### config.mk
export PLATFORM = ihp-sg13g2
export DESIGN_NAME = puf_challenge_ctrl
export DESIGN_NICKNAME = d
export VERILOG_FILES = /design/src/rtl/puf_pkg.sv /design/src/rtl/puf_cnt_sync.sv /design/src/rtl/puf_challenge_ctrl.sv
export SDC_FILE = /design/constraint.sdc
export NUM_CORES = 1
export LEC_CHECK = 0
export BUFFER_PORTS_ARGS = -buffer_cell sg13g2_buf_1
export CORE_MARGIN = 25
export CORE_UTILIZATION = 38
export CTS_CLUSTER_SIZE = 6
export DETAILED_ROUTE_END_ITERATION = 10
export PLACE_DENSITY_LB_ADDON = 0.2
export SLEW_MARGIN = 20
export SYNTH_ARGS = -nofsm -noshare
export SYNTH_HDL_FRONTEND = slang
export SYNTH_HIERARCHICAL = 1
export SYNTH_SLANG_ARGS = --single-unit
### constraint.sdc
create_clock -name clk -period 3.2 [get_ports clk]
set_clock_uncertainty 0.1 [all_clocks]
set_input_delay 0.16 -clock clk [delete_from_list [all_inputs] [get_ports clk]]
set_output_delay 0.16 -clock clk [all_outputs]
set_load 0.05 [all_outputs]
### src/rtl/puf_pkg.sv
// Shared types and timing constants for the ring-oscillator PUF controller.
package puf_pkg;

    localparam int unsigned CLR_CYC    = 2;
    localparam int unsigned SETTLE_CYC = 3;
    localparam int unsigned TMR_W      = 16;

    typedef enum logic [2:0] {
        ST_IDLE    = 3'd0,
        ST_CLEAR   = 3'd1,
        ST_RUN     = 3'd2,
        ST_SETTLE  = 3'd3,
        ST_CAPTURE = 3'd4,
        ST_DONE    = 3'd5
    } puf_state_e;

    // Cycles spent on one response bit for a given oscillator window.
    function automatic int unsigned bit_period(input int unsigned window);
        return window + CLR_CYC + SETTLE_CYC + 1;
    endfunction

endpackage

### src/rtl/puf_cnt_sync.sv
// Two-flop vector synchronizer for oscillator counts; counts are frozen
// while this settles, so no per-bit coherency scheme is needed.
module puf_cnt_sync #(
    parameter int unsigned W = 8
) (
    input  logic         clk,
    input  logic         rst_n,
    input  logic [W-1:0] d,
    output logic [W-1:0] q
);

    logic [W-1:0] meta_q;

    // Two-stage capture of the oscillator-domain count.
    always_ff @(posedge clk or negedge rst_n) begin
        if (!rst_n) begin
            meta_q <= '0;
            q      <= '0;
        end else begin
            meta_q <= d;
            q      <= meta_q;
        end
    end

endmodule

### src/rtl/puf_challenge_ctrl.sv
// Challenge sequencer for the RO PUF: clear, run, settle and compare the
// two oscillator banks once per challenge, assembling an N_BITS response.
module puf_challenge_ctrl
    import puf_pkg::*;
#(
    parameter int unsigned CHAL_W = 4,
    parameter int unsigned CNT_W  = 8,
    parameter int unsigned WINDOW = 64,
    parameter int unsigned N_BITS = 16
) (
    input  logic              clk,
    input  logic              rst_n,
    input  logic              start,
    input  logic              abort,
    input  logic [CHAL_W-1:0] seed,
    input  logic [CNT_W-1:0]  count_a,
    input  logic [CNT_W-1:0]  count_b,
    output logic [CHAL_W-1:0] chal,
    output logic              osc_en,
    output logic              cnt_clr,
    output logic              busy,
    output logic [N_BITS-1:0] resp,
    output logic              resp_valid
);

    localparam int unsigned K_W = (N_BITS > 1) ? $clog2(N_BITS) : 1;

    puf_state_e        state_q, state_d;
    logic [TMR_W-1:0]  tmr_q, tmr_d;
    logic [K_W-1:0]    k_q, k_d;
    logic [CHAL_W-1:0] chal_d;
    logic [N_BITS-1:0] resp_d;
    logic              osc_en_d, cnt_clr_d, busy_d, resp_valid_d;
    logic [CNT_W-1:0]  cnt_a_s, cnt_b_s;
    logic              a_gt_b_c;

    puf_cnt_sync #(.W(CNT_W)) u_sync_a (
        .clk   (clk),
        .rst_n (rst_n),
        .d     (count_a),
        .q     (cnt_a_s)
    );

    puf_cnt_sync #(.W(CNT_W)) u_sync_b (
        .clk   (clk),
        .rst_n (rst_n),
        .d     (count_b),
        .q     (cnt_b_s)
    );

    // Strict greater-than: a tie yields a 0 response bit.
    assign a_gt_b_c = (cnt_a_s > cnt_b_s);

    // State, timer, index and registered outputs.
    always_ff @(posedge clk or negedge rst_n) begin
        if (!rst_n) begin
            state_q    <= ST_IDLE;
            tmr_q      <= '0;
            k_q        <= '0;
            chal       <= '0;
            resp       <= '0;
            osc_en     <= 1'b0;
            cnt_clr    <= 1'b0;
            busy       <= 1'b0;
            resp_valid <= 1'b0;
        end else begin
            state_q    <= state_d;
            tmr_q      <= tmr_d;
            k_q        <= k_d;
            chal       <= chal_d;
            resp       <= resp_d;
            osc_en     <= osc_en_d;
            cnt_clr    <= cnt_clr_d;
            busy       <= busy_d;
            resp_valid <= resp_valid_d;
        end
    end

    // Next state and next output values; outputs describe the next cycle.
    always_comb begin
        state_d      = state_q;
        tmr_d        = tmr_q;
        k_d          = k_q;
        chal_d       = chal;
        resp_d       = resp;
        osc_en_d     = 1'b0;
        cnt_clr_d    = 1'b0;
        busy_d       = 1'b1;
        resp_valid_d = 1'b0;

        case (state_q)
            ST_IDLE: begin
                busy_d = 1'b0;
                if (start) begin
                    state_d   = ST_CLEAR;
                    chal_d    = seed;
                    k_d       = '0;
                    resp_d    = '0;
                    tmr_d     = TMR_W'(CLR_CYC - 1);
                    cnt_clr_d = 1'b1;
                    busy_d    = 1'b1;
                end
            end
            ST_CLEAR: begin
                if (tmr_q == '0) begin
                    state_d  = ST_RUN;
                    tmr_d    = TMR_W'(WINDOW - 1);
                    osc_en_d = 1'b1;
                end else begin
                    tmr_d     = tmr_q - TMR_W'(1);
                    cnt_clr_d = 1'b1;
                end
            end
            ST_RUN: begin
                if (tmr_q == '0) begin
                    state_d = ST_SETTLE;
                    tmr_d   = TMR_W'(SETTLE_CYC - 1);
                end else begin
                    tmr_d    = tmr_q - TMR_W'(1);
                    osc_en_d = 1'b1;
                end
            end
            ST_SETTLE: begin
                if (tmr_q == '0) begin
                    state_d = ST_CAPTURE;
                end else begin
                    tmr_d = tmr_q - TMR_W'(1);
                end
            end
            ST_CAPTURE: begin
                // resp was zeroed at start, so OR-ing the new bit in is enough.
                resp_d = resp | (N_BITS'(a_gt_b_c) << k_q);
                if (k_q == K_W'(N_BITS - 1)) begin
                    state_d      = ST_DONE;
                    resp_valid_d = 1'b1;
                end else begin
                    state_d   = ST_CLEAR;
                    k_d       = k_q + K_W'(1);
                    chal_d    = chal + CHAL_W'(1);
                    tmr_d     = TMR_W'(CLR_CYC - 1);
                    cnt_clr_d = 1'b1;
                end
            end
            ST_DONE: begin
                state_d = ST_IDLE;
                busy_d  = 1'b0;
            end
            default: begin
                state_d = ST_IDLE;
                busy_d  = 1'b0;
            end
        endcase

        // Abort cancels everything except the partial response and challenge.
        if (abort && (state_q != ST_IDLE)) begin
            state_d      = ST_IDLE;
            tmr_d        = tmr_q;
            k_d          = k_q;
            chal_d       = chal;
            resp_d       = resp;
            osc_en_d     = 1'b0;
            cnt_clr_d    = 1'b0;
            busy_d       = 1'b0;
            resp_valid_d = 1'b0;
        end
    end

endmodule

==> results.md, run 1 <==
* GRT Total Usage at 0.04742
* Worst r2r dst: tmr_q[1]
* Worst setup EP type: flop
* Finished Core Util at 0.4596
* Max cap viols at 0
* DRC at 0
* Pwr dens at 388.2 nW/um^2
* Clk Tree Root Cell: buf_4
* Via count at 2551
* Critical Path AT at 1.85 ns
* Pre-antenna DRT Iters at 4
* Distinct cells, synth at 30
* Post-Syn Area per Cell at 18.97 sq um
* Post-Syn Area at 6203 sq um
* Die Y at 177.8 um
* Most common cell after layout, fill and taps aside: dfrbpq_1
* Antenna diodes at 0
* Design Power at 2831 uW
* Routed Antenna Nets at 0
* Insertion delay to the later sink of the worst-skew pair at 0.33 ns
* Final Max Tran Viols at 0
* Setup WS pre-CTS at 1.462 ns
* Post-DP HPWL at 7.864 mm
* Fin Hold WS at 0.01669 ns
* Clock Sinks at 79
* Die Wd at 177.8 um
* Cell row count at 33
* Via density at 6.017
* Least-Margin Pin Slew at 0.5520 ns
* Critical-path maximum fanout at 8
* Wire per inst at 24.87 um
* Resized cells post-CTS at 0
* CP Class: reg2reg
* Num tapcells at 0
* Top_reg_cell synth: dfrbpq_1
* Initial antenna violation count at 0
* Cells after Synth at 327
* Violated checks: max-fanout violations
* CP Depth at 7
* FF-to-FF setup slack at 1.46 ns
* Post-CTS Repair Setup Buffers at 0
* Setup_tns at 0 ns
* Max-fanout violation count at 1
* R2r startpoint: tmr_q[0]
* Most frequent cells in the layout: dfrbpq_1, buf_1, o21ai_1, a21oi_1, inv_1
* Num CTS Buffers at 17
* Global route total overflow at 0
* Critical path origin: tmr_q[0]
* Drt total wl at 10.54 mm
* Leak Pwr at 0.5731 uW
* Critical Path End: tmr_q[1]
* CP Cell Sequence: nor4_2 > and3_1 > nand4_1 > nand2_2 > buf_1 > a21o_1 > a21o_1
* Post-Syn Nets at 351
* Status: finished, violations left
* Longest Clk Path Bufs at 2
* Area leader, netlist: dfrbpq_1
* Yosys Warn Count at 5
* Max Fclk at 574.5 MHz
* Slowest stage delay, CP at 0.28 ns
* Clock-pin slew on the worst setup and hold paths at 0.03 ns
* Post-layout min period at 1.741 ns
* Layout fillers at 944
* HP Class: in2async
* Top cell family by delay on the critical path: simple AND/OR/NAND/NOR gates
* Seq/Total Area, Yosys at 0.6239
* #FFs+latches synth at 79
* Pin count of the biggest net entering global routing at 17
* Most frequent CP cell: a21o_1
* Leading post-synthesis cells by cell area: dfrbpq_1, o21ai_1, a21oi_1
* H-tree depth at 4
* Worst rel slew slack at 0.7799
* Final cycle utilization of the critical path at 0.5439
* Layout net count at 449
* First-pass GRT wire length at 17.04 mm
* Initial Util at 0.3910
* Crit path buf inv count at 1
* Port-buffer cells at 47
* Final WS setup at 1.459 ns
* Num ports at 48
* R2r worst-path depth at 7
* Critical path launch point type: flop
* CTS tree: done
* RSZ-0062 raised after global routing: false
* Peak VDD IR at 3.871 mV
* Share of layout cells above drive strength 1 at 0.05896
* Syn-to-layout area delta at 17.55%
* Top-area cell type share of the netlist area at 0.6239
* Critical path required time at 3.31 ns
* Setup Viol. Count Final at 0
* GPL Wtd Cong at 0.5089
* Die area at 31600 sq um
* Crit path max-delay cell type: nor4_2
* Core ar. at 15870 sq um
* Iter 0 DRT Violations at 107
* Final Hold Violating Endpoints at 0
* Vias in the first global route at 2753
==> stage by stage <==
stage | instances | cell area [sq um]
global route | 424 | 7292
detailed placement | 385 | 6552
global placement | 385 | 6552
floorplan | 327 | 6203
finish | 424 | 7292
CTS | 424 | 7292
==> how the worst min path moves through the flow <==
stage	start	endpoint	slack [ns]	cells past startpoint
2_1_floorplan	u_sync_a/meta_q[0]	u_sync_a/q[0]	0.08	0
3_3_place_gp	u_sync_b/meta_q[2]	u_sync_b/q[2]	0.08	0
3_5_place_dp	u_sync_b/meta_q[0]	u_sync_b/q[0]	0.08	0
4_1_cts	rst_n	u_sync_a/meta_q[0]	0.01	1
5_1_grt	rst_n	u_sync_b/meta_q[1]	0.00007	1
6_report	rst_n	u_sync_b/meta_q[1]	0.02	1
==> area by class of cell <==
class	instances	area, sq um	area share
clock buffers	17	391.9	0.05374
repair buffers	92	858.2	0.1177
clock inverters	1	5.443	0.0007465
flip-flops and latches	79	3870	0.5307
multi-input cells	210	2030	0.2784
inverters	25	136.1	0.01866
==> cell usage after synthesis, drive strengths merged, types with 7 or more instances <==
master,number
a21o,13
a21oi,28
a22oi,8
buf,13
dfrbpq,79
inv,25
nand2,21
nand2b,11
nand3,17
nor2,19
nor3,7
nor4,15
o21ai,40
==> kinds of logic (layout without fill, tap and decap cells) <==
| family | count (synthesis) | after routing | synth area share |
|---|---|---|---|
| AO/OA/AOI/OAI | 89 | 89 | 0.1409 |
| buffers and inverters | 38 | 135 | 0.04885 |
| multiplexers | 1 | 1 | 0.003217 |
| flip-flops | 79 | 79 | 0.6239 |
| AND/OR/NAND/NOR | 120 | 120 | 0.1831 |
==> power breakdown <==
| part | total [uW] | switching, uW | internal (uW) |
|---|---|---|---|
| registers | 1610 | 80.7 | 1530 |
| clock network | 625 | 247 | 377 |
| logic | 594 | 394 | 200 |
==> layer usage <==
| layer | track usage | wire [um] |
|---|---|---|
| Metal5 | 0 | 0 |
| Metal3 | 0.07364 | 4446 |
| Metal2 | 0.1215 | 5991 |
| Metal4 | 0 | 105 |
==> state kept, by name, indices dropped and copies added (netlist names) <==
name / cells
cnt_clr: 1
tmr_q: 16
chal: 4
k_q: 4
osc_en: 1
resp: 16
busy: 1
state_q: 3
u_sync_b/meta_q: 8
u_sync_b/q: 8
u_sync_a/q: 8
u_sync_a/meta_q: 8
resp_valid: 1
==> timing repair <==
item                                    4_1_cts  5_1_grt
endpoints found under the setup margin        0        0
hold endpoints to repair                     22        0
hold buffers                                 21        0
(Power assumes the default switching activity.)
==> run 2, diff against run 1 <==
==> constraint.sdc (replaced) <==
create_clock -name clk -period 1.6 [get_ports clk]
set_clock_uncertainty 0.1 [all_clocks]
set_input_delay 0.08 -clock clk [delete_from_list [all_inputs] [get_ports clk]]
set_output_delay 0.08 -clock clk [all_outputs]
set_load 0.05 [all_outputs]
==> results.md, run 2 (same netlist as run 1, synthesis figures left out) <==
* Post-DP HPWL at 7.982 mm (+1.5%)
* Num tapcells at 0 (unchanged)
* Wire length on Metal2 at 6.242 mm (+4.2%)
* Core ar. at 15870 sq um (unchanged)
* Syn-to-layout area delta at 20.04%
* Vias in the first global route at 2764 (+0.40%)
* Routed Metal3 length at 4.384 mm (-1.4%)
* CP Class: reg2reg
* Initial Util at 0.3910 (unchanged)
* Worst rel slew slack at 0.9033 (+0.1235)
* Placement Cell Area at 6673 sq um (+1.9%)
* Port-buffer cells at 47 (unchanged)
* Global route total overflow at 0 (unchanged)
* Status: finished, violations left
* Num ports at 48 (unchanged)
* Least-Margin Pin Slew at 0.2424 ns (-0.3096 ns)
* Max cap viols at 0 (unchanged)
* Critical Path AT at 1.58 ns (-0.27 ns)
* RSZ-0062 raised after global routing: false
* Layout net count at 466 (+3.8%)
* Die Wd at 177.8 um (unchanged)
* Critical-path maximum fanout at 7 (-1)
* Final Hold Violating Endpoints at 0 (unchanged)
* Most common cell after layout, fill and taps aside: buf_1
* Drt total wl at 10.71 mm (+1.6%)
* Wire per inst at 24.29 um (-2.3%)
* Initial antenna violation count at 0 (unchanged)
* Insertion delay to the later sink of the worst-skew pair at 0.33 ns (about the same)
* Worst setup EP type: flop
* Peak VDD IR at 4.431 mV (+14%)
* Antenna diodes at 0 (unchanged)
* Num CTS Buffers at 17 (unchanged)
* Layout fillers at 919 (-2.6%)
* Most frequent cells in the layout: buf_1, dfrbpq_1, o21ai_1, a21oi_1, inv_1
* Critical path launch point type: flop
* Final Max Tran Viols at 0 (unchanged)
* Max-fanout violation count at 1 (unchanged)
* Final cycle utilization of the critical path at 0.9160 (+0.3721)
* DRC at 0 (unchanged)
* Critical path required time at 1.71 ns (-1.60 ns)
* Share of layout cells above drive strength 1 at 0.06576 (+0.006797)
* Pwr dens at 769.2 nW/um^2 (+98%)
* Post-route cell area at 7446 sq um (+2.1%)
* Die Y at 177.8 um (unchanged)
* Pre-antenna DRT Iters at 4 (unchanged)
* Metal4 WL post-DR at 86 um (-18%)
* Max Fclk at 682.3 MHz (+19%)
* Routed Antenna Nets at 0 (unchanged)
* First-pass GRT wire length at 17.27 mm (+1.4%)
* Setup Viol. Count Final at 0 (unchanged)
* Leak Pwr at 0.5689 uW (-0.74%)
* Via density at 6.027 (+0.18%)
* Setup_tns at 0 ns (unchanged)
* H-tree depth at 4 (unchanged)
* Die area at 31600 sq um (unchanged)
* Longest Clk Path Bufs at 2 (unchanged)
* Clock Sinks at 79 (unchanged)
* Iter 0 DRT Violations at 115 (+7.5%)
* Regs by FF count: resp (16), tmr_q (16)
* Clk Tree Root Cell: buf_4
* Post-layout min period at 1.466 ns (-0.2750 ns)
* Clock-pin slew on the worst setup and hold paths at 0.03 ns (about the same)
* Via count at 2658 (+4.2%)
* GRT Total Usage at 0.04827 (+0.0008485)
* Cell row count at 33 (unchanged)
* Pin count of the biggest net entering global routing at 17 (unchanged)
* GPL Wtd Cong at 0.5099 (+0.20%)
* HP Class: in2reg
* CTS tree: done
* Violated checks: max-fanout violations
## run 2: cell types whose count changed in the layout (fill, tap and decap cells not counted), sizes merged
cell | previous run | this run
dlygate4sd3 | 21 | 23
buf | 88 | 103
## run 2: cell type report
class,instances,area [sq um],share of cell area
repair buffers,109,1012,0.1360
clock inverters,1,5.443,0.0007310
clock buffers,17,391.9,0.05263
inverters,25,136.1,0.01827
multi-input cells,210,2030,0.2727
flip-flops and latches,79,3870,0.5197
## run 2: where the power goes
| part | switching [uW] | total, uW | internal, uW |
|---|---|---|---|
| sequential | 153 | 3220 | 3060 |
| combinational | 803 | 1260 | 461 |
| clock | 493 | 1250 | 754 |
| total | 1450 | 5730 | 4280 |
## run 2: worst paths after layout
| kind | slack (ns) | start | cells past startpoint | end |
|---|---|---|---|---|
| min | 0.05 | start | 4 | busy |
| max in group asynchronous | 0.61 | rst_n | 4 | k_q[2] |
| max | 0.13 | tmr_q[9] | 7 | tmr_q[1] |
| max reg2reg | 0.13 | tmr_q[9] | 7 | tmr_q[1] |
| min in group asynchronous | 0.32 | rst_n | 2 | u_sync_b/meta_q[1] |
| min reg2reg | 0.09 | u_sync_b/meta_q[6] | 0 | u_sync_b/q[6] |
## run 2: layer usage
layer,vias up,part of all wire,GRT usage
Metal3,28,0.41,0.07154
Metal5,-,0,0
Metal4,0,0.0080,0
Metal1,1439,-,-
Metal2,1191,0.58,0.1281
## run 2: critical path, stage by stage (launching register included)
cell,delay (ns)
dfrbpq_1,0.22
or4_2,0.29
nor4_2,0.11
nand4_1,0.22
nand2_2,0.12
buf_4,0.13
nor4_1,0.05
a21o_1,0.11
## run 2: stage by stage
stage | cells | setup WS [ns] | utilization | hold WS (ns) | power (uW)
finish | 441 | 0.1344 | 0.4693 | 0.05203 | 5728
global route | 441 | 0.01912 | 0.4693 | 0.05750 | 6015
CTS | 441 | 0.1243 | 0.4693 | 0.02809 | 5773
detailed placement | 400 | 0.1415 | 0.4206 | 0.06419 | 4474
global placement | 400 | 0.1768 | 0.4206 | 0.06438 | 4466
floorplan | 327 | 0.2161 | - | 0.01223 | 4166
## run 2: timing repair
item / 4_1_cts / 5_1_grt
setup buffers: 0 / 0
gates resized for setup: 0 / 0
hold buffers: 23 / 0
hold endpoints to repair: 26 / 0
==> run 3, diff against run 2 <==
--- a/config.mk
+++ b/config.mk
@@ -14,5 +14,4 @@
 export SLEW_MARGIN = 20
 export SYNTH_ARGS = -nofsm -noshare
 export SYNTH_HDL_FRONTEND = slang
-export SYNTH_HIERARCHICAL = 1
 export SYNTH_SLANG_ARGS = --single-unit
==> results.md, run 3 <==
* Status: finished, violations left
* Violated checks: max-fanout violations
* Insertion delay to the later sink of the worst-skew pair at 0.33 ns (about the same)
* H-tree depth at 4 (unchanged)
* DRC at 0 (unchanged)
* Num ports at 48 (unchanged)
* Pwr dens at 761.4 nW/um^2 (-1.0%)
* Cell row count at 32 (-3.0%)
* Final WS setup at 0.09523 ns (-0.03918 ns)
* R2r startpoint: tmr_q[6]
* Final cycle utilization of the critical path at 0.9405 (+0.02448)
* Post-Syn Nets at 341 (-2.8%)
* Num CTS Buffers at 17 (unchanged)
* Port-buffer cells at 47 (unchanged)
* CTS tree: done
* Syn-to-layout area delta at 21.64%
* Wire per inst at 23.48 um (-3.3%)
* Worst rel slew slack at 0.8586 (-0.04476)
* Max cap viols at 0 (unchanged)
* Setup WS pre-CTS at 0.09987 ns (-0.04164 ns)
* Most common cell after layout, fill and taps aside: buf_1
* Leading post-synthesis cells by cell area: dfrbpq_1, o21ai_1, nand2_1
* Setup_tns at 0 ns (unchanged)
* Most frequent cells in the layout: buf_1, dfrbpq_1, o21ai_1, nand2_1
* Max-fanout violation count at 1 (unchanged)
* Layout fillers at 877 (-4.6%)
* HP Class: in2reg
* Critical Path AT at 1.60 ns (+0.02 ns)
* Via count at 2553 (-4.0%)
* Fin Hold WS at 0.01433 ns (-0.03769 ns)
* Regs by FF count: resp (16), tmr_q (16)
* R2r worst-path depth at 7 (unchanged)
* Final Hold Violating Endpoints at 0 (unchanged)
* GPL Wtd Cong at 0.5101 (about the same)
* Worst setup EP type: flop
* Max Fclk at 664.6 MHz (-2.6%)
* Initial Util at 0.3977 (+0.006750)
* Leak Pwr at 0.5273 uW (-7.3%)
* Drt total wl at 10.21 mm (-4.7%)
* Core ar. at 15100 sq um (-4.9%)
* Yosys Warn Count at 1 (-4)
* Final Max Tran Viols at 0 (unchanged)
* Post-DP HPWL at 7.820 mm (-2.0%)
* CP Class: reg2reg
* #FFs+latches synth at 79 (unchanged)
* Global route total overflow at 0 (unchanged)
* Via density at 5.869 (-2.6%)
* Die Y at 175.7 um (-1.2%)
* Post-Syn Area at 6004 sq um (-3.2%)
* GRT Total Usage at 0.04715 (-0.001117)
* Die area at 30870 sq um (-2.3%)
* Hold path start: start
* Post-layout min period at 1.505 ns (+0.03918 ns)
* Post-Syn Area per Cell at 18.94 sq um (-0.16%)
* Critical path required time at 1.70 ns (about the same)
* Cells after Synth at 317 (-3.1%)
* Initial antenna violation count at 0 (unchanged)
* Num tapcells at 0 (unchanged)
* Antenna diodes at 0 (unchanged)
* Top_reg_cell synth: dfrbpq_1
* Iter 0 DRT Violations at 76 (-34%)
* Die Wd at 175.7 um (-1.2%)
* RSZ-0062 raised after global routing: false
* Seq/Total Area, Yosys at 0.6446 (+0.02075)
* Layout net count at 460 (-1.3%)
* Critical-path maximum fanout at 8 (+1)
* Share of layout cells above drive strength 1 at 0.05977 (-0.005990)
* Clk Tree Root Cell: buf_4
* Vias in the first global route at 2676 (-3.2%)
* Critical path launch point type: flop
* Clock-pin slew on the worst setup and hold paths at 0.03 ns (about the same)
* First-pass GRT wire length at 16.57 mm (-4.0%)
* Clock Sinks at 79 (unchanged)
* Most frequent cells after synthesis: dfrbpq_1, o21ai_1, nand2_1
* Pre-antenna DRT Iters at 4 (unchanged)
* Longest Clk Path Bufs at 2 (unchanged)
* Cells on Worst Hold Path at 5 (+1)
* Top-area cell type share of the netlist area at 0.6446 (+0.02075)
* Distinct cells, synth at 29 (-3.3%)
* Peak VDD IR at 6.637 mV (+50%)
* Most frequent cell after synthesis: dfrbpq_1
* Area leader, netlist: dfrbpq_1
* Least-Margin Pin Slew at 0.3547 ns (+0.1122 ns)
* Critical path origin: tmr_q[6]
* Routed Antenna Nets at 0 (unchanged)
* Pin count of the biggest net entering global routing at 17 (unchanged)
* Setup Viol. Count Final at 0 (unchanged)
==> run 3: where the power goes <==
part	internal, uW	switching [uW]
Clock	754	494
Sequential	3030	127
Combinational	418	741
Total	4200	1360
==> run 3: through the flow <==
step | std cells | area (sq um) | power (uW) | util
finish | 435 | 7303 | 5561 | 0.4838
global route | 435 | 7303 | 5837 | 0.4838
CTS | 433 | 7287 | 5589 | 0.4827
detailed placement | 393 | 6530 | 4290 | 0.4326
global placement | 393 | 6530 | 4271 | 0.4326
floorplan | 317 | 6004 | 3966 | -
==> run 3: routing by layer <==
metal | wire, um | track usage | vias to the layer above
Metal1 | - | - | 1398
Metal2 | 5706 | 0.1207 | 1135
Metal4 | 74 | 0 | 0
Metal5 | 0 | 0 | -
Metal3 | 4432 | 0.07318 | 20
==> run 3: timing repair <==
item | CTS | global route
gates resized for setup | 0 | 1
setup buffers | 0 | 2
endpoints found under the hold margin | 27 | 0
hold buffers | 22 | 0
endpoints found under the setup margin | 0 | 3
==> run 3: critical path: stages (launching register included) <==
cell,delay (ns)
dfrbpq_1,0.20
or4_1,0.25
or3_1,0.21
or4_1,0.26
nand2_2,0.10
buf_2,0.13
a22oi_1,0.07
o21ai_1,0.05
==> run 3: cells by family after synthesis <==
group	count (synthesis)	share of synthesized area
AO/OA/AOI/OAI	82	0.1329
XOR/XNOR	1	0.002418
buffers and inverters	30	0.03596
flip-flops	79	0.6446
multiplexers	1	0.003022
AND/OR/NAND/NOR	124	0.1810
==> run 3: worst paths after layout <==
path,to,slack [ns]
max,tmr_q[8],0.1
min,busy,0.01
max reg2reg,tmr_q[8],0.1
min reg2reg,u_sync_b.q[4],0.09
max in group asynchronous,tmr_q[0],0.66
min in group asynchronous,u_sync_b.meta_q[3],0.27
==> run 3: cell type report <==
class | count | area, sq um | area share
clock buffers | 17 | 391.9 | 0.05366
clock inverters | 1 | 5.443 | 0.0007453
inverters | 20 | 108.9 | 0.01491
multi-input cells | 208 | 1918 | 0.2626
flip-flops and latches | 79 | 3870 | 0.5299
repair buffers | 110 | 1009 | 0.1381
